## src/rtl/pattern_detector_pkg.sv

```systemverilog
// Shared definitions for the pattern detector: FSM encoding, pattern geometry.
// Pure declarations, no logic.
package pattern_detector_pkg;

    typedef enum logic {
        SEARCH = 1'b0,
        LOCKED = 1'b1
    } state_t;

    localparam int PAT_LEN = 4;
    localparam int IDX_W   = 2;
    localparam int REP_W   = 4;

    // Pattern byte index advances modulo the pattern length.
    function automatic logic [IDX_W-1:0] next_idx(input logic [IDX_W-1:0] idx);
        return (idx == IDX_W'(PAT_LEN - 1)) ? '0 : idx + 1'b1;
    endfunction

endpackage

```

## src/rtl/pattern_detector_if.sv

```systemverilog
// Byte-strobe/comparator and status bundle between the detector and its user.
// master drives strobe/compare/clear; slave (the detector) drives status.
interface pattern_detector_if #(
    parameter int CNT_W = 8
);
    import pattern_detector_pkg::*;

    logic               byte_stb;
    logic               true_byte;
    logic               clear;
    logic [IDX_W-1:0]   byte_num;
    logic [REP_W-1:0]   rep_count;
    logic               pattern_found;
    logic               locked;
    logic [CNT_W-1:0]   mismatch_cnt;
    logic               overrun;

    modport master (
        output byte_stb, true_byte, clear,
        input  byte_num, rep_count, pattern_found, locked, mismatch_cnt, overrun
    );

    modport slave (
        input  byte_stb, true_byte, clear,
        output byte_num, rep_count, pattern_found, locked, mismatch_cnt, overrun
    );

endinterface

```

## src/rtl/pattern_detector_sat_counter.sv

```systemverilog
// Saturating up-counter with synchronous clear; 1-cycle update latency.
// No backpressure: inc is ignored once the count is all-ones.
module sat_counter #(
    parameter int WIDTH = 8
) (
    input  logic             clk,
    input  logic             rst,
    input  logic             inc,
    input  logic             clr,
    output logic [WIDTH-1:0] count
);

    always_ff @(posedge clk or negedge rst) begin
        if (!rst) begin
            count <= '0;
        end else if (clr) begin
            count <= '0;
        end else if (inc && (count != '1)) begin
            count <= count + 1'b1;
        end
    end

endmodule

```

## src/rtl/pattern_detector.sv

```systemverilog
// Frame-pattern search: counts consecutive 4-byte matches and locks after N_REPEAT.
// Lock pulse 2 cycles after the final byte strobe; no backpressure, closely spaced strobes flag overrun.
module pattern_detector
    import pattern_detector_pkg::*;
#(
    parameter int N_REPEAT = 5,
    parameter int CNT_W    = 8
) (
    input  logic              clk,
    input  logic              rst,
    pattern_detector_if.slave bus
);

    localparam logic [REP_W-1:0] REP_LOCK = REP_W'(N_REPEAT);

    state_t             state;
    logic               cmp_valid;
    logic [IDX_W-1:0]   byte_num;
    logic [REP_W-1:0]   rep_count;
    logic               pattern_found;
    logic               locked;
    logic               overrun;
    logic [CNT_W-1:0]   mismatch_cnt;

    logic               miss;
    logic [REP_W-1:0]   rep_next;
    logic               last_byte;

    assign miss      = (state == SEARCH) && cmp_valid && !bus.true_byte && !bus.clear;
    assign rep_next  = rep_count + 1'b1;
    assign last_byte = (byte_num == IDX_W'(PAT_LEN - 1));

    always_ff @(posedge clk or negedge rst) begin
        if (!rst) begin
            state         <= SEARCH;
            cmp_valid     <= 1'b0;
            byte_num      <= '0;
            rep_count     <= '0;
            pattern_found <= 1'b0;
            locked        <= 1'b0;
            overrun       <= 1'b0;
        end else begin
            cmp_valid     <= bus.byte_stb;
            pattern_found <= 1'b0;
            if (bus.clear) begin
                state     <= SEARCH;
                byte_num  <= '0;
                rep_count <= '0;
                locked    <= 1'b0;
                overrun   <= 1'b0;
            end else begin
                // A strobe while the previous one is still being compared is a spacing violation.
                if (bus.byte_stb && cmp_valid) begin
                    overrun <= 1'b1;
                end
                case (state)
                    SEARCH: begin
                        if (cmp_valid) begin
                            if (bus.true_byte) begin
                                byte_num <= next_idx(byte_num);
                                if (last_byte) begin
                                    rep_count <= rep_next;
                                    if (rep_next == REP_LOCK) begin
                                        state         <= LOCKED;
                                        locked        <= 1'b1;
                                        pattern_found <= 1'b1;
                                    end
                                end
                            end else begin
                                byte_num  <= '0;
                                rep_count <= '0;
                            end
                        end
                    end
                    LOCKED: begin
                        byte_num  <= '0;
                        rep_count <= REP_LOCK;
                    end
                    default: begin
                        state <= SEARCH;
                    end
                endcase
            end
        end
    end

    sat_counter #(
        .WIDTH (CNT_W)
    ) u_mismatch_cnt (
        .clk   (clk),
        .rst   (rst),
        .inc   (miss),
        .clr   (bus.clear),
        .count (mismatch_cnt)
    );

    assign bus.byte_num      = byte_num;
    assign bus.rep_count     = rep_count;
    assign bus.pattern_found = pattern_found;
    assign bus.locked        = locked;
    assign bus.mismatch_cnt  = mismatch_cnt;
    assign bus.overrun       = overrun;

endmodule
```

## src/flat_wrapper.sv

```systemverilog
// flat-port wrapper written by rule: the top's interface ports become plain ports
module pattern_detector_flat import pattern_detector_pkg::*;
#(
    parameter int N_REPEAT = 5,
    parameter int CNT_W    = 8
)
  (clk, rst, bus_byte_stb, bus_true_byte, bus_clear, bus_byte_num, bus_rep_count, bus_pattern_found, bus_locked, bus_mismatch_cnt, bus_overrun);
  pattern_detector_if #(.CNT_W(CNT_W)) bus_i ();
  input  logic clk;
  input  logic rst;
  input wire logic [$bits(bus_i.byte_stb)-1:0] bus_byte_stb;
  input wire logic [$bits(bus_i.true_byte)-1:0] bus_true_byte;
  input wire logic [$bits(bus_i.clear)-1:0] bus_clear;
  output wire logic [$bits(bus_i.byte_num)-1:0] bus_byte_num;
  output wire logic [$bits(bus_i.rep_count)-1:0] bus_rep_count;
  output wire logic [$bits(bus_i.pattern_found)-1:0] bus_pattern_found;
  output wire logic [$bits(bus_i.locked)-1:0] bus_locked;
  output wire logic [$bits(bus_i.mismatch_cnt)-1:0] bus_mismatch_cnt;
  output wire logic [$bits(bus_i.overrun)-1:0] bus_overrun;
  assign bus_i.byte_stb = bus_byte_stb;
  assign bus_i.true_byte = bus_true_byte;
  assign bus_i.clear = bus_clear;
  assign bus_byte_num = bus_i.byte_num;
  assign bus_rep_count = bus_i.rep_count;
  assign bus_pattern_found = bus_i.pattern_found;
  assign bus_locked = bus_i.locked;
  assign bus_mismatch_cnt = bus_i.mismatch_cnt;
  assign bus_overrun = bus_i.overrun;
  pattern_detector #(.N_REPEAT(N_REPEAT), .CNT_W(CNT_W)) u_core (.clk(clk), .rst(rst), .bus(bus_i));
endmodule
```

## config.mk

```make
export PLATFORM = asap7
export DESIGN_NAME = pattern_detector_flat
export DESIGN_NICKNAME = d
export VERILOG_FILES = /design/src/rtl/pattern_detector_pkg.sv /design/src/rtl/pattern_detector_if.sv /design/src/rtl/pattern_detector_sat_counter.sv /design/src/rtl/pattern_detector.sv /design/src/flat_wrapper.sv
export SDC_FILE = /design/constraint.sdc
export NUM_CORES = 1
export LEC_CHECK = 0
export ABC_AREA = 1
export BUFFER_PORTS_ARGS = -buffer_cell BUFx2_ASAP7_75t_R
export CORE_UTILIZATION = 50
export CORNER = TC
export CTS_CLUSTER_DIAMETER = 30
export CTS_CLUSTER_SIZE = 12
export DETAILED_ROUTE_END_ITERATION = 6
export MAX_ROUTING_LAYER = M5
export PLACE_DENSITY_LB_ADDON = 0.12
export SYNTH_ARGS = -nofsm -noshare
export SYNTH_HDL_FRONTEND = slang
export SYNTH_HIERARCHICAL = 1
export SYNTH_MINIMUM_KEEP_SIZE = 0
export SYNTH_SLANG_ARGS = --single-unit
```

## constraint.sdc

```tcl
# times in ps, capacitances in fF
create_clock -name clk -period 440 [get_ports clk]
set_input_delay 88 -clock clk [delete_from_list [all_inputs] [get_ports clk]]
set_output_delay 88 -clock clk [all_outputs]
set_load 2 [all_outputs]
```

==> impl_metrics.tcl, run 1 <==
set metrics [dict create \
    firstDrtPassIters 2 \
    setup_slack_ps 155 \
    wl_um 281 \
    drc 0 \
    ant_nets 0 \
    crit_chain "INVx1 > BUFx2" \
    hold_class "input port to flip-flop" \
    drt_iter0_markers 8 \
    fmax_mhz 3500 \
    clock-skew-final_ps 4.04 \
    ctsResizeCount 0 \
    crit_family "flip-flops" \
    vias_per_cell 5.30 \
    cts_root_buf "BUFx2" \
    drive_gt1_frac 0.284 \
    power_density_nw_per_um2 4450 \
    post-place-ws_ps 143 \
    cts_hold_buf 0 \
    cp_max_fo 4 \
    grt-ovfl-total 0 \
    clock-sinks 19 \
    yosysUniqueCellTypes 23 \
    hold_depth 1 \
    synth-seq-area-share 0.396 \
    die_x_um 8.03 \
    path_buf_inv 2 \
    path_clk_slew_ps 35 \
    postCtsSetupBuffers 0 \
    worst_ep_required_time_ps 352 \
    rsz0062_at_grt "false" \
    cpPeakStageDelay_ps 87 \
    status "finished, final reports clean" \
    diodes 0 \
    reg2reg_depth 8 \
    synthesis.instances 136 \
    cts_buffers 3 \
    synth_area_um2 18.2 \
    p_leak_nw 15.0 \
    cp.depth 2 \
    critPathKind "flip-flop to output port" \
    core_um2 35.6 \
    final_hold_viol_count 0 \
    rows 22 \
    gp_congestion 0.529 \
    io_buffer_count 21 \
    cp-end-kind "output port" \
    area_delta_synth_final_pct 20.9 \
    post-route-period-util 0.648 \
    worst_setup_path_start_kind "flip-flop" \
    track_usage 0.0754 \
    grt_max_degree 20 \
    yosys_warnings 34 \
    layout_common_cells "BUFx2 (24), INVx1 (24), DFFASRHQNx1 (19), TIEHIx1 (19), NAND2x1 (16)" \
    fin_nets 182 \
    max_slew.worst_pin.slew_ps 85.8 \
    die_y_um 8.03 \
    slew_headroom 0.732 \
    maxCapViolCount 0 \
    cts_max_level 1 \
    clockBufferDepth 2 \
    crit_slowest_cell "DFFASRHQNx1" \
    grt_pass1_vias 1160 \
    syn_area_per_cell_um2 0.134 \
    post-route-min-period_ps 285 \
    ir_worst_vdd_uv 1370 \
    routedWlPerCell_um 1.28 \
    finalMaxSlewViolations 0 \
    finalSetupViolations 0 \
    timing.setup.tns_ps 0 \
    worstPathArrival_ps 197 \
    dieArea_um2 64.4 \
    vias 1166 \
    cts_tree "built" \
    clk_latency_ps 46 \
    ys_ff_latch 19 \
    initial_core_util 0.510 \
    hpwl_um 232 \
    whs_ps 37.6 \
    grt_pass1_wl_um 487 \
    io_pins 22 \
]
## cells by family after synthesis
group	after synthesis	share of synthesized area
XOR/XNOR	2	0.0185
AND/OR/NAND/NOR	53	0.303
AO/OA/AOI/OAI	29	0.192
other	2	0.00482
buffers and inverters	31	0.0859
flip-flops	19	0.396
## worst register-to-register path: stages (launching register included)
cell and delay, ps:
DFFASRHQNx1 80, INVx5 18, NOR2x2 17, INVx1 13
NOR2x1 23, INVx1 32, AOI21x1 31, AOI21x1 15
NOR2x1 13
## state kept, by name, indices dropped and copies added, names as in the netlist
signal,flops
u_core/bus.byte_num,2
u_core/bus.locked,1
u_core/bus.overrun,1
u_core/bus.pattern_found,1
u_core/bus.rep_count,4
u_core/cmp_valid,1
u_core/state,1
u_core/u_mismatch_cnt/count,8
## final timing paths
path                                                     start                              to  slack [ps]
worst min register to register  u_core/u_mismatch_cnt/count[7]  u_core/u_mismatch_cnt/count[7]          63
worst max-delay path            u_core/u_mismatch_cnt/count[4]             bus_mismatch_cnt[4]         155
max in group asynchronous                                  rst  u_core/u_mismatch_cnt/count[7]         371
min in group asynchronous                                  rst  u_core/u_mismatch_cnt/count[4]          46
worst max register to register                    u_core/state  u_core/u_mismatch_cnt/count[2]         181
worst min-delay path                              bus_byte_stb                u_core/cmp_valid          38
## area by class of cell
| class | count | area (µm²) |
|---|---|---|
| timing repair buffer | 21 | 1.53 |
| fill | 179 | 13.6 |
| inverter | 29 | 1.39 |
| multi-input combinational | 84 | 9.32 |
| clock buffer | 4 | 0.423 |
| sequential | 19 | 7.20 |
| tap | 44 | 1.28 |
| tie | 19 | 0.831 |
## layer usage
| layer | global-route usage | wire (µm) |
|---|---|---|
| M2 | 0.137 | 123 |
| M3 | 0.113 | 132 |
| M4 | 0.0120 | 16 |
| M5 | 0.0198 | 9 |
| M6 | - | 0 |
| M7 | - | 0 |
## report_power, final
part           total [mW]  switching (mW)  internal [mW]  leakage, nW
sequential         0.0397         0.00422         0.0355         2.82
combinational      0.0251          0.0148         0.0104         11.6
clock              0.0330          0.0165         0.0166        0.512
## cell usage after synthesis
| cell | n | area, µm² |
|---|---|---|
| AND2x4 | 1 | 0.146 |
| NOR2x1 | 15 | 1.31 |
| OAI21x1 | 13 | 1.52 |
| AO21x1 | 3 | 0.262 |
| AND2x2 | 4 | 0.350 |
| XNOR2x2 | 1 | 0.160 |
| NOR2x2 | 6 | 0.875 |
| AOI21x1 | 7 | 0.816 |
| XOR2x1 | 1 | 0.175 |
| AND3x1 | 2 | 0.175 |
| OR3x1 | 2 | 0.175 |
| TIEHIx1 | 2 | 0.0875 |
| INVx2 | 4 | 0.233 |
| OA21x2 | 3 | 0.306 |
| NAND3x1 | 3 | 0.481 |
| AOI211x1 | 2 | 0.350 |
| AO31x2 | 1 | 0.233 |
| INVx5 | 1 | 0.102 |
| DFFASRHQNx1 | 19 | 7.20 |
| NAND2x1 | 16 | 1.40 |
| INVx1 | 24 | 1.05 |
| NAND2x2 | 4 | 0.583 |
| BUFx3 | 2 | 0.175 |
## per-stage QoR
stage,instance area (µm²),total power [mW],utilization,cells
2_1_floorplan,18.9,0.0597,-,153
3_3_place_gp,21.5,0.0660,0.605,216
3_5_place_dp,21.5,0.0661,0.605,216
4_1_cts,22.0,0.0987,0.617,220
5_1_grt,22.0,0.101,0.617,220
6_report,22.0,0.0978,0.617,220
Power figures use the tool's default switching activity.
==> inputs of run 2 (changes only) <==
Clock period 440 ps to 250 ps, I/O delays scaled along.
==> run 2 against run 1 <==
  * Routed wire length is 4.3% higher
  * Worst hold slack got worse by 30 ps
  * Critical endpoint is now bus_rep_count[1]
  * Sequential cell count unchanged
  * Worst setup slack got worse by 150 ps
  * Count of clock-buffer cells in the layout is the same
==> impl_metrics.tcl, run 2 (synthesis gave the netlist of run 1 again) <==
set metrics [dict create \
    m3_length_um 140 \
    hold_class "input port to async pin" \
    regToRegEndpoint "u_core/u_mismatch_cnt/count[2]" \
    cts_tree "built" \
    max_slew.worst_pin.slew_ps 86.0 \
    r2r_slack_ps 13 \
    switching_share 0.359 \
    cts_root_buf "BUFx2" \
    ir_worst_vdd_uv 2890 \
    die_y_um 8.03 \
    ant_nets 0 \
    track_usage 0.0750 \
    cts_max_level 1 \
    grt_pass1_wl_um 489 \
    p_seq_frac 0.397 \
    p_int_mw 0.112 \
    reg2reg_depth 8 \
    crit_slowest_cell "DFFASRHQNx1" \
    die_x_um 8.03 \
    post-route-period-util 0.964 \
    wl_m2_um 128 \
    p_sw_mw 0.0628 \
    hpwl_um 234 \
    power_density_nw_per_um2 7680 \
    initial_core_util 0.510 \
    routedWlPerCell_um 1.28 \
    cts_buffers 3 \
    fillers 205 \
    final_hold_viol_count 0 \
    combPwrFrac 0.270 \
    crit_chain "INVx1 > BUFx2" \
    timing.setup.tns_ps 0 \
    pwr-share-clk 0.333 \
    fin_nets 191 \
    finalSetupViolations 0 \
    grt_pass1_vias 1107 \
    drt_iter0_markers 25 \
    p_leak_nw 16.5 \
    rsz0062_at_grt "false" \
    drive_gt1_frac 0.324 \
    cpPeakStageDelay_ps 92 \
    reg2reg_from "u_core/state" \
    cp_max_fo 5 \
    finalMaxSlewViolations 0 \
    final_common_cell "BUFx2" \
    status "finished, final reports clean" \
    slew_headroom 0.731 \
    grt-ovfl-total 0 \
    path_clk_slew_ps 35 \
    gp_congestion 0.535 \
    critPathKind "flip-flop to output port" \
    maxCapViolCount 0 \
    grt_max_degree 20 \
    path_buf_inv 2 \
    vias 1199 \
    regMostFlops "u_core/u_mismatch_cnt/count" \
    clock-skew-final_ps 4.20 \
    reg.largest.list "u_core/u_mismatch_cnt/count: 8 flops, u_core/bus.rep_count: 4 flops, u_core/bus.byte_num: 2 flops" \
    drc 0 \
    wl_m4_um 14 \
    largest_reg_flops 8 \
    clk_latency_ps 46 \
    rows 22 \
    core_um2 35.6 \
    worst_ep_required_time_ps 200 \
    fmax_mhz 4150 \
    worstPathArrival_ps 191 \
    worst_setup_path_start_kind "flip-flop" \
    io_pins 22 \
    area_delta_synth_final_pct 25.3 \
    clock-sinks 19 \
    cp-end-kind "output port" \
    firstDrtPassIters 2 \
    diodes 0 \
    cp.depth 2 \
    clockBufferDepth 2 \
    post-route-min-period_ps 241 \
    utilization 0.639 \
    layout_common_cells "BUFx2 (25), INVx1 (23), DFFASRHQNx1 (19), TIEHIx1 (19), NAND2x1 (16)" \
    io_buffer_count 21 \
    crit_family "flip-flops" \
    dieArea_um2 64.4 \
    vias_per_cell 5.24 \
    wl_um 293 \
]
[run 2: timing repair]
item                                   4_1_cts  5_1_grt
setup endpoints to repair                    2        2
hold buffers                                 1        0
endpoints found under the hold margin        1        0
gates resized for setup                      1        0
setup buffers                                1        5
[run 2: through the flow]
step | total power, mW | cell area, µm² | std cells | hold WS (ps) | setup WS (ps)
after floorplan | 0.105 | 18.9 | 153 | 28.8 | 13.3
after global routing | 0.181 | 22.8 | 229 | 8.55 | 1.82
final | 0.175 | 22.8 | 229 | 7.51 | 8.88
after detailed placement | 0.117 | 21.7 | 218 | 56.9 | 2.48
after CTS | 0.174 | 22.3 | 224 | 7.69 | 3.39
after global placement | 0.116 | 21.7 | 218 | 56.6 | 11.3
[run 2: per-layer routing]
layer,vias up,global-route usage,part of all wire
M6,0,-,0
M3,41,0.109,0.48
M5,0,0.0185,0.027
M1,491,-,-
M7,-,-,0
M2,655,0.137,0.44
M4,12,0.0176,0.048
[run 2: worst max path at each step]
stage / startpoint / endpoint / slack (ps)
CTS: u_core/bus.rep_count[0] / bus_rep_count[0] / 3
floorplan: u_core/state / u_core/u_mismatch_cnt/count[2] / 13
detailed placement: u_core/state / u_core/u_mismatch_cnt/count[2] / 2
finish: u_core/bus.rep_count[1] / bus_rep_count[1] / 9
global route: u_core/bus.rep_count[1] / bus_rep_count[1] / 2
global placement: u_core/state / u_core/u_mismatch_cnt/count[2] / 11
[run 2: area by class of cell]
type | count | area (µm²) | share of cell area
multi-input cells | 84 | 9.32 | 0.409
flip-flops and latches | 19 | 7.20 | 0.316
repair buffers | 30 | 2.30 | 0.101
inverters | 29 | 1.40 | 0.0615
well taps | 44 | 1.28 | 0.0564
tie cells | 19 | 0.831 | 0.0365
clock buffers | 4 | 0.423 | 0.0186
[run 2: power by group through the flow]
stage	logic [mW]	registers (mW)	clock network (mW)
2_1_floorplan	0.0348	0.0704	0
3_3_place_gp	0.0445	0.0719	0
3_5_place_dp	0.0448	0.0719	0
4_1_cts	0.0452	0.0698	0.0593
5_1_grt	0.0498	0.0699	0.0608
6_report	0.0473	0.0694	0.0582
==> inputs of run 3 (changes only) <==
Settings changed: SYNTH_HIERARCHICAL 1 to unset, SYNTH_MINIMUM_KEEP_SIZE 0 to unset.
==> run 3 against run 2 <==
  * Sequential cell count did not move
  * Die area is 4.8% lower
  * Core utilization up 1.1 points
  * Maximum frequency grew 2.1%
  * Worst hold slack worse by 0.66 ps
  * Combinational power fell by 8.7%
==> impl_metrics.tcl, run 3 <==
set metrics [dict create \
    ctsResizeCount 0 \
    cp_max_fo 6 \
    ys_async_sr_fraction 1.00 \
    final_common_cell "INVx1" \
    worst_setup_path_start_kind "flip-flop" \
    synth.area.top_cells "DFFASRHQNx1 (42%), OAI21x1 (8.9%), NOR2x1 (8.2%)" \
    path_clk_slew_ps 36 \
    cts_buffers 3 \
    clock-skew-final_ps 4.98 \
    hpwl_um 230 \
    yosys_warnings 1 \
    synth_common_cells "INVx1 (26), DFFASRHQNx1 (19), NOR2x1 (16)" \
    rsz0062_at_grt "false" \
    clock-sinks 19 \
    wl_um 282 \
    gp_congestion 0.508 \
    clockBufferDepth 2 \
    core_um2 32.8 \
    fillers 208 \
    ys_ff_latch 19 \
    drive_gt1_frac 0.275 \
    hold_class "input port to async pin" \
    largest_reg_flops 8 \
    layout_common_cells "INVx1 (26), BUFx2 (25), DFFASRHQNx1 (19), TIEHIx1 (19), NOR2x1 (16)" \
    fin_nets 184 \
    timing.setup.tns_ps 0 \
    grt-ovfl-total 0 \
    reg.largest.list "u_core.u_mismatch_cnt.count: 8 flops, u_core.bus.rep_count: 4 flops, u_core.bus.byte_num: 2 flops" \
    p_leak_nw 15.2 \
    io_pins 22 \
    fmax_mhz 4230 \
    synth-seq-area-share 0.423 \
    grt_pass1_wl_um 477 \
    power_density_nw_per_um2 7940 \
    grt_pass1_vias 1204 \
    slew_headroom 0.733 \
    yosys.area.top_type "DFFASRHQNx1" \
    worst_ep_required_time_ps 279 \
    vias_per_cell 5.23 \
    clk_latency_ps 46 \
    die_y_um 7.83 \
    cts_max_level 1 \
    routedWlPerCell_um 1.28 \
    firstDrtPassIters 2 \
    worstPathArrival_ps 265 \
    max_slew.worst_pin.slew_ps 85.5 \
    synth_flop_cell "DFFASRHQNx1" \
    vias 1150 \
    initial_core_util 0.519 \
    maxCapViolCount 0 \
    io_buffer_count 21 \
    grt_max_degree 20 \
    final_hold_viol_count 0 \
    die_x_um 7.83 \
    finalSetupViolations 0 \
    post-route-period-util 0.945 \
    status "finished, final reports clean" \
    yosysUniqueCellTypes 22 \
    drt_iter0_markers 1 \
    diodes 0 \
    ir_worst_vdd_uv 4830 \
    syn_area_per_cell_um2 0.131 \
    rows 21 \
    post-route-min-period_ps 236 \
    drc 0 \
    finalMaxSlewViolations 0 \
    synth_most_common_cell "INVx1" \
    ant_nets 0 \
    whs_ps 6.85 \
    cts_tree "built" \
    regMostFlops "u_core.u_mismatch_cnt.count" \
    dieArea_um2 61.4 \
    cp-end-kind "flip-flop" \
    synth_area_um2 17.0 \
    synthesis.instances 130 \
    netlist.area_leader.share 0.423 \
    area_delta_synth_final_pct 25.1 \
    track_usage 0.0807 \
    cts_root_buf "BUFx2" \
    critPathKind "flip-flop to flip-flop" \
]
## run 3: final timing paths
| path | startpoint | end | slack (ps) | cells past startpoint |
|---|---|---|---|---|
| max | u_core.u_mismatch_cnt.count[3] | u_core.u_mismatch_cnt.count[1] | 14 | 8 |
| min | rst | u_core.u_mismatch_cnt.count[3] | 7 | 1 |
| max reg2reg | u_core.u_mismatch_cnt.count[3] | u_core.u_mismatch_cnt.count[1] | 14 | 8 |
| min reg2reg | u_core.bus.rep_count[2] | u_core.bus.rep_count[2] | 61 | 1 |
| max in group asynchronous | rst | u_core.u_mismatch_cnt.count[7] | 218 | 1 |
| min in group clk | bus_byte_stb | u_core.cmp_valid | 16 | 2 |
## run 3: critical path: stages, from the launching register on
cell and delay, ps:
DFFASRHQNx1 77, NOR2x1 24, NAND2x2 17, NOR2x2 13
AOI21x1 21, BUFx6f 29, INVx3 13, OAI21x1 12
NOR2x1 12
## run 3: what timing repair did
| item | CTS | global route |
|---|---|---|
| hold buffers | 1 | 0 |
| endpoints found under the setup margin | 0 | 0 |
| setup buffers | 0 | 0 |
| hold endpoints to repair | 1 | 0 |
## run 3: per-stage QoR
stage | std cells | util | setup WS (ps) | cell area (µm²) | power, mW
2_1_floorplan | 148 | - | 9.12 | 17.8 | 0.101
3_3_place_gp | 215 | 0.635 | 20.5 | 20.8 | 0.113
3_5_place_dp | 215 | 0.635 | 16.3 | 20.8 | 0.113
4_1_cts | 220 | 0.650 | 13.0 | 21.3 | 0.170
5_1_grt | 220 | 0.650 | 5.82 | 21.3 | 0.175
6_report | 220 | 0.650 | 13.8 | 21.3 | 0.169
## run 3: final cells by class
| type | count | area (µm²) | area share |
|---|---|---|---|
| repair buffers | 29 | 2.27 | 0.107 |
| flip-flops and latches | 19 | 7.20 | 0.338 |
| well taps | 42 | 1.22 | 0.0575 |
| clock buffers | 4 | 0.423 | 0.0199 |
| tie cells | 19 | 0.831 | 0.0390 |
| multi-input cells | 77 | 7.95 | 0.373 |
| inverters | 30 | 1.39 | 0.0651 |
## run 3: cells by family (layout without fill, tap and decap cells)
kind of cell	after synthesis	in the layout	share of synthesized area
AOI/OAI and AO/OA	33	33	0.209
xor gates and xnor gates	1	1	0.00943
buffers and inverters	33	63	0.107
DFF	19	19	0.423
other	1	19	0.00257
and+or+nand+nor	43	43	0.249
## run 3: power breakdown
group | leakage (nW) | total [mW] | switching [mW] | internal, mW
Combinational | 11.9 | 0.0432 | 0.0252 | 0.0180
Sequential | 2.80 | 0.0679 | 0.00614 | 0.0617
Clock | 0.512 | 0.0579 | 0.0287 | 0.0291
Total | 15.2 | 0.169 | 0.0600 | 0.109
## run 3: metal layers
metal  up-vias  wire length (µm)  track usage  part of all wire
M1         475                 -            -                 -
M2         627                99        0.116              0.35
M3          33               158        0.144              0.56
M4          15                13       0.0181             0.046
M5           0                10       0.0202             0.035
M6           0                 0            -                 0
M7           -                 0            -                 0
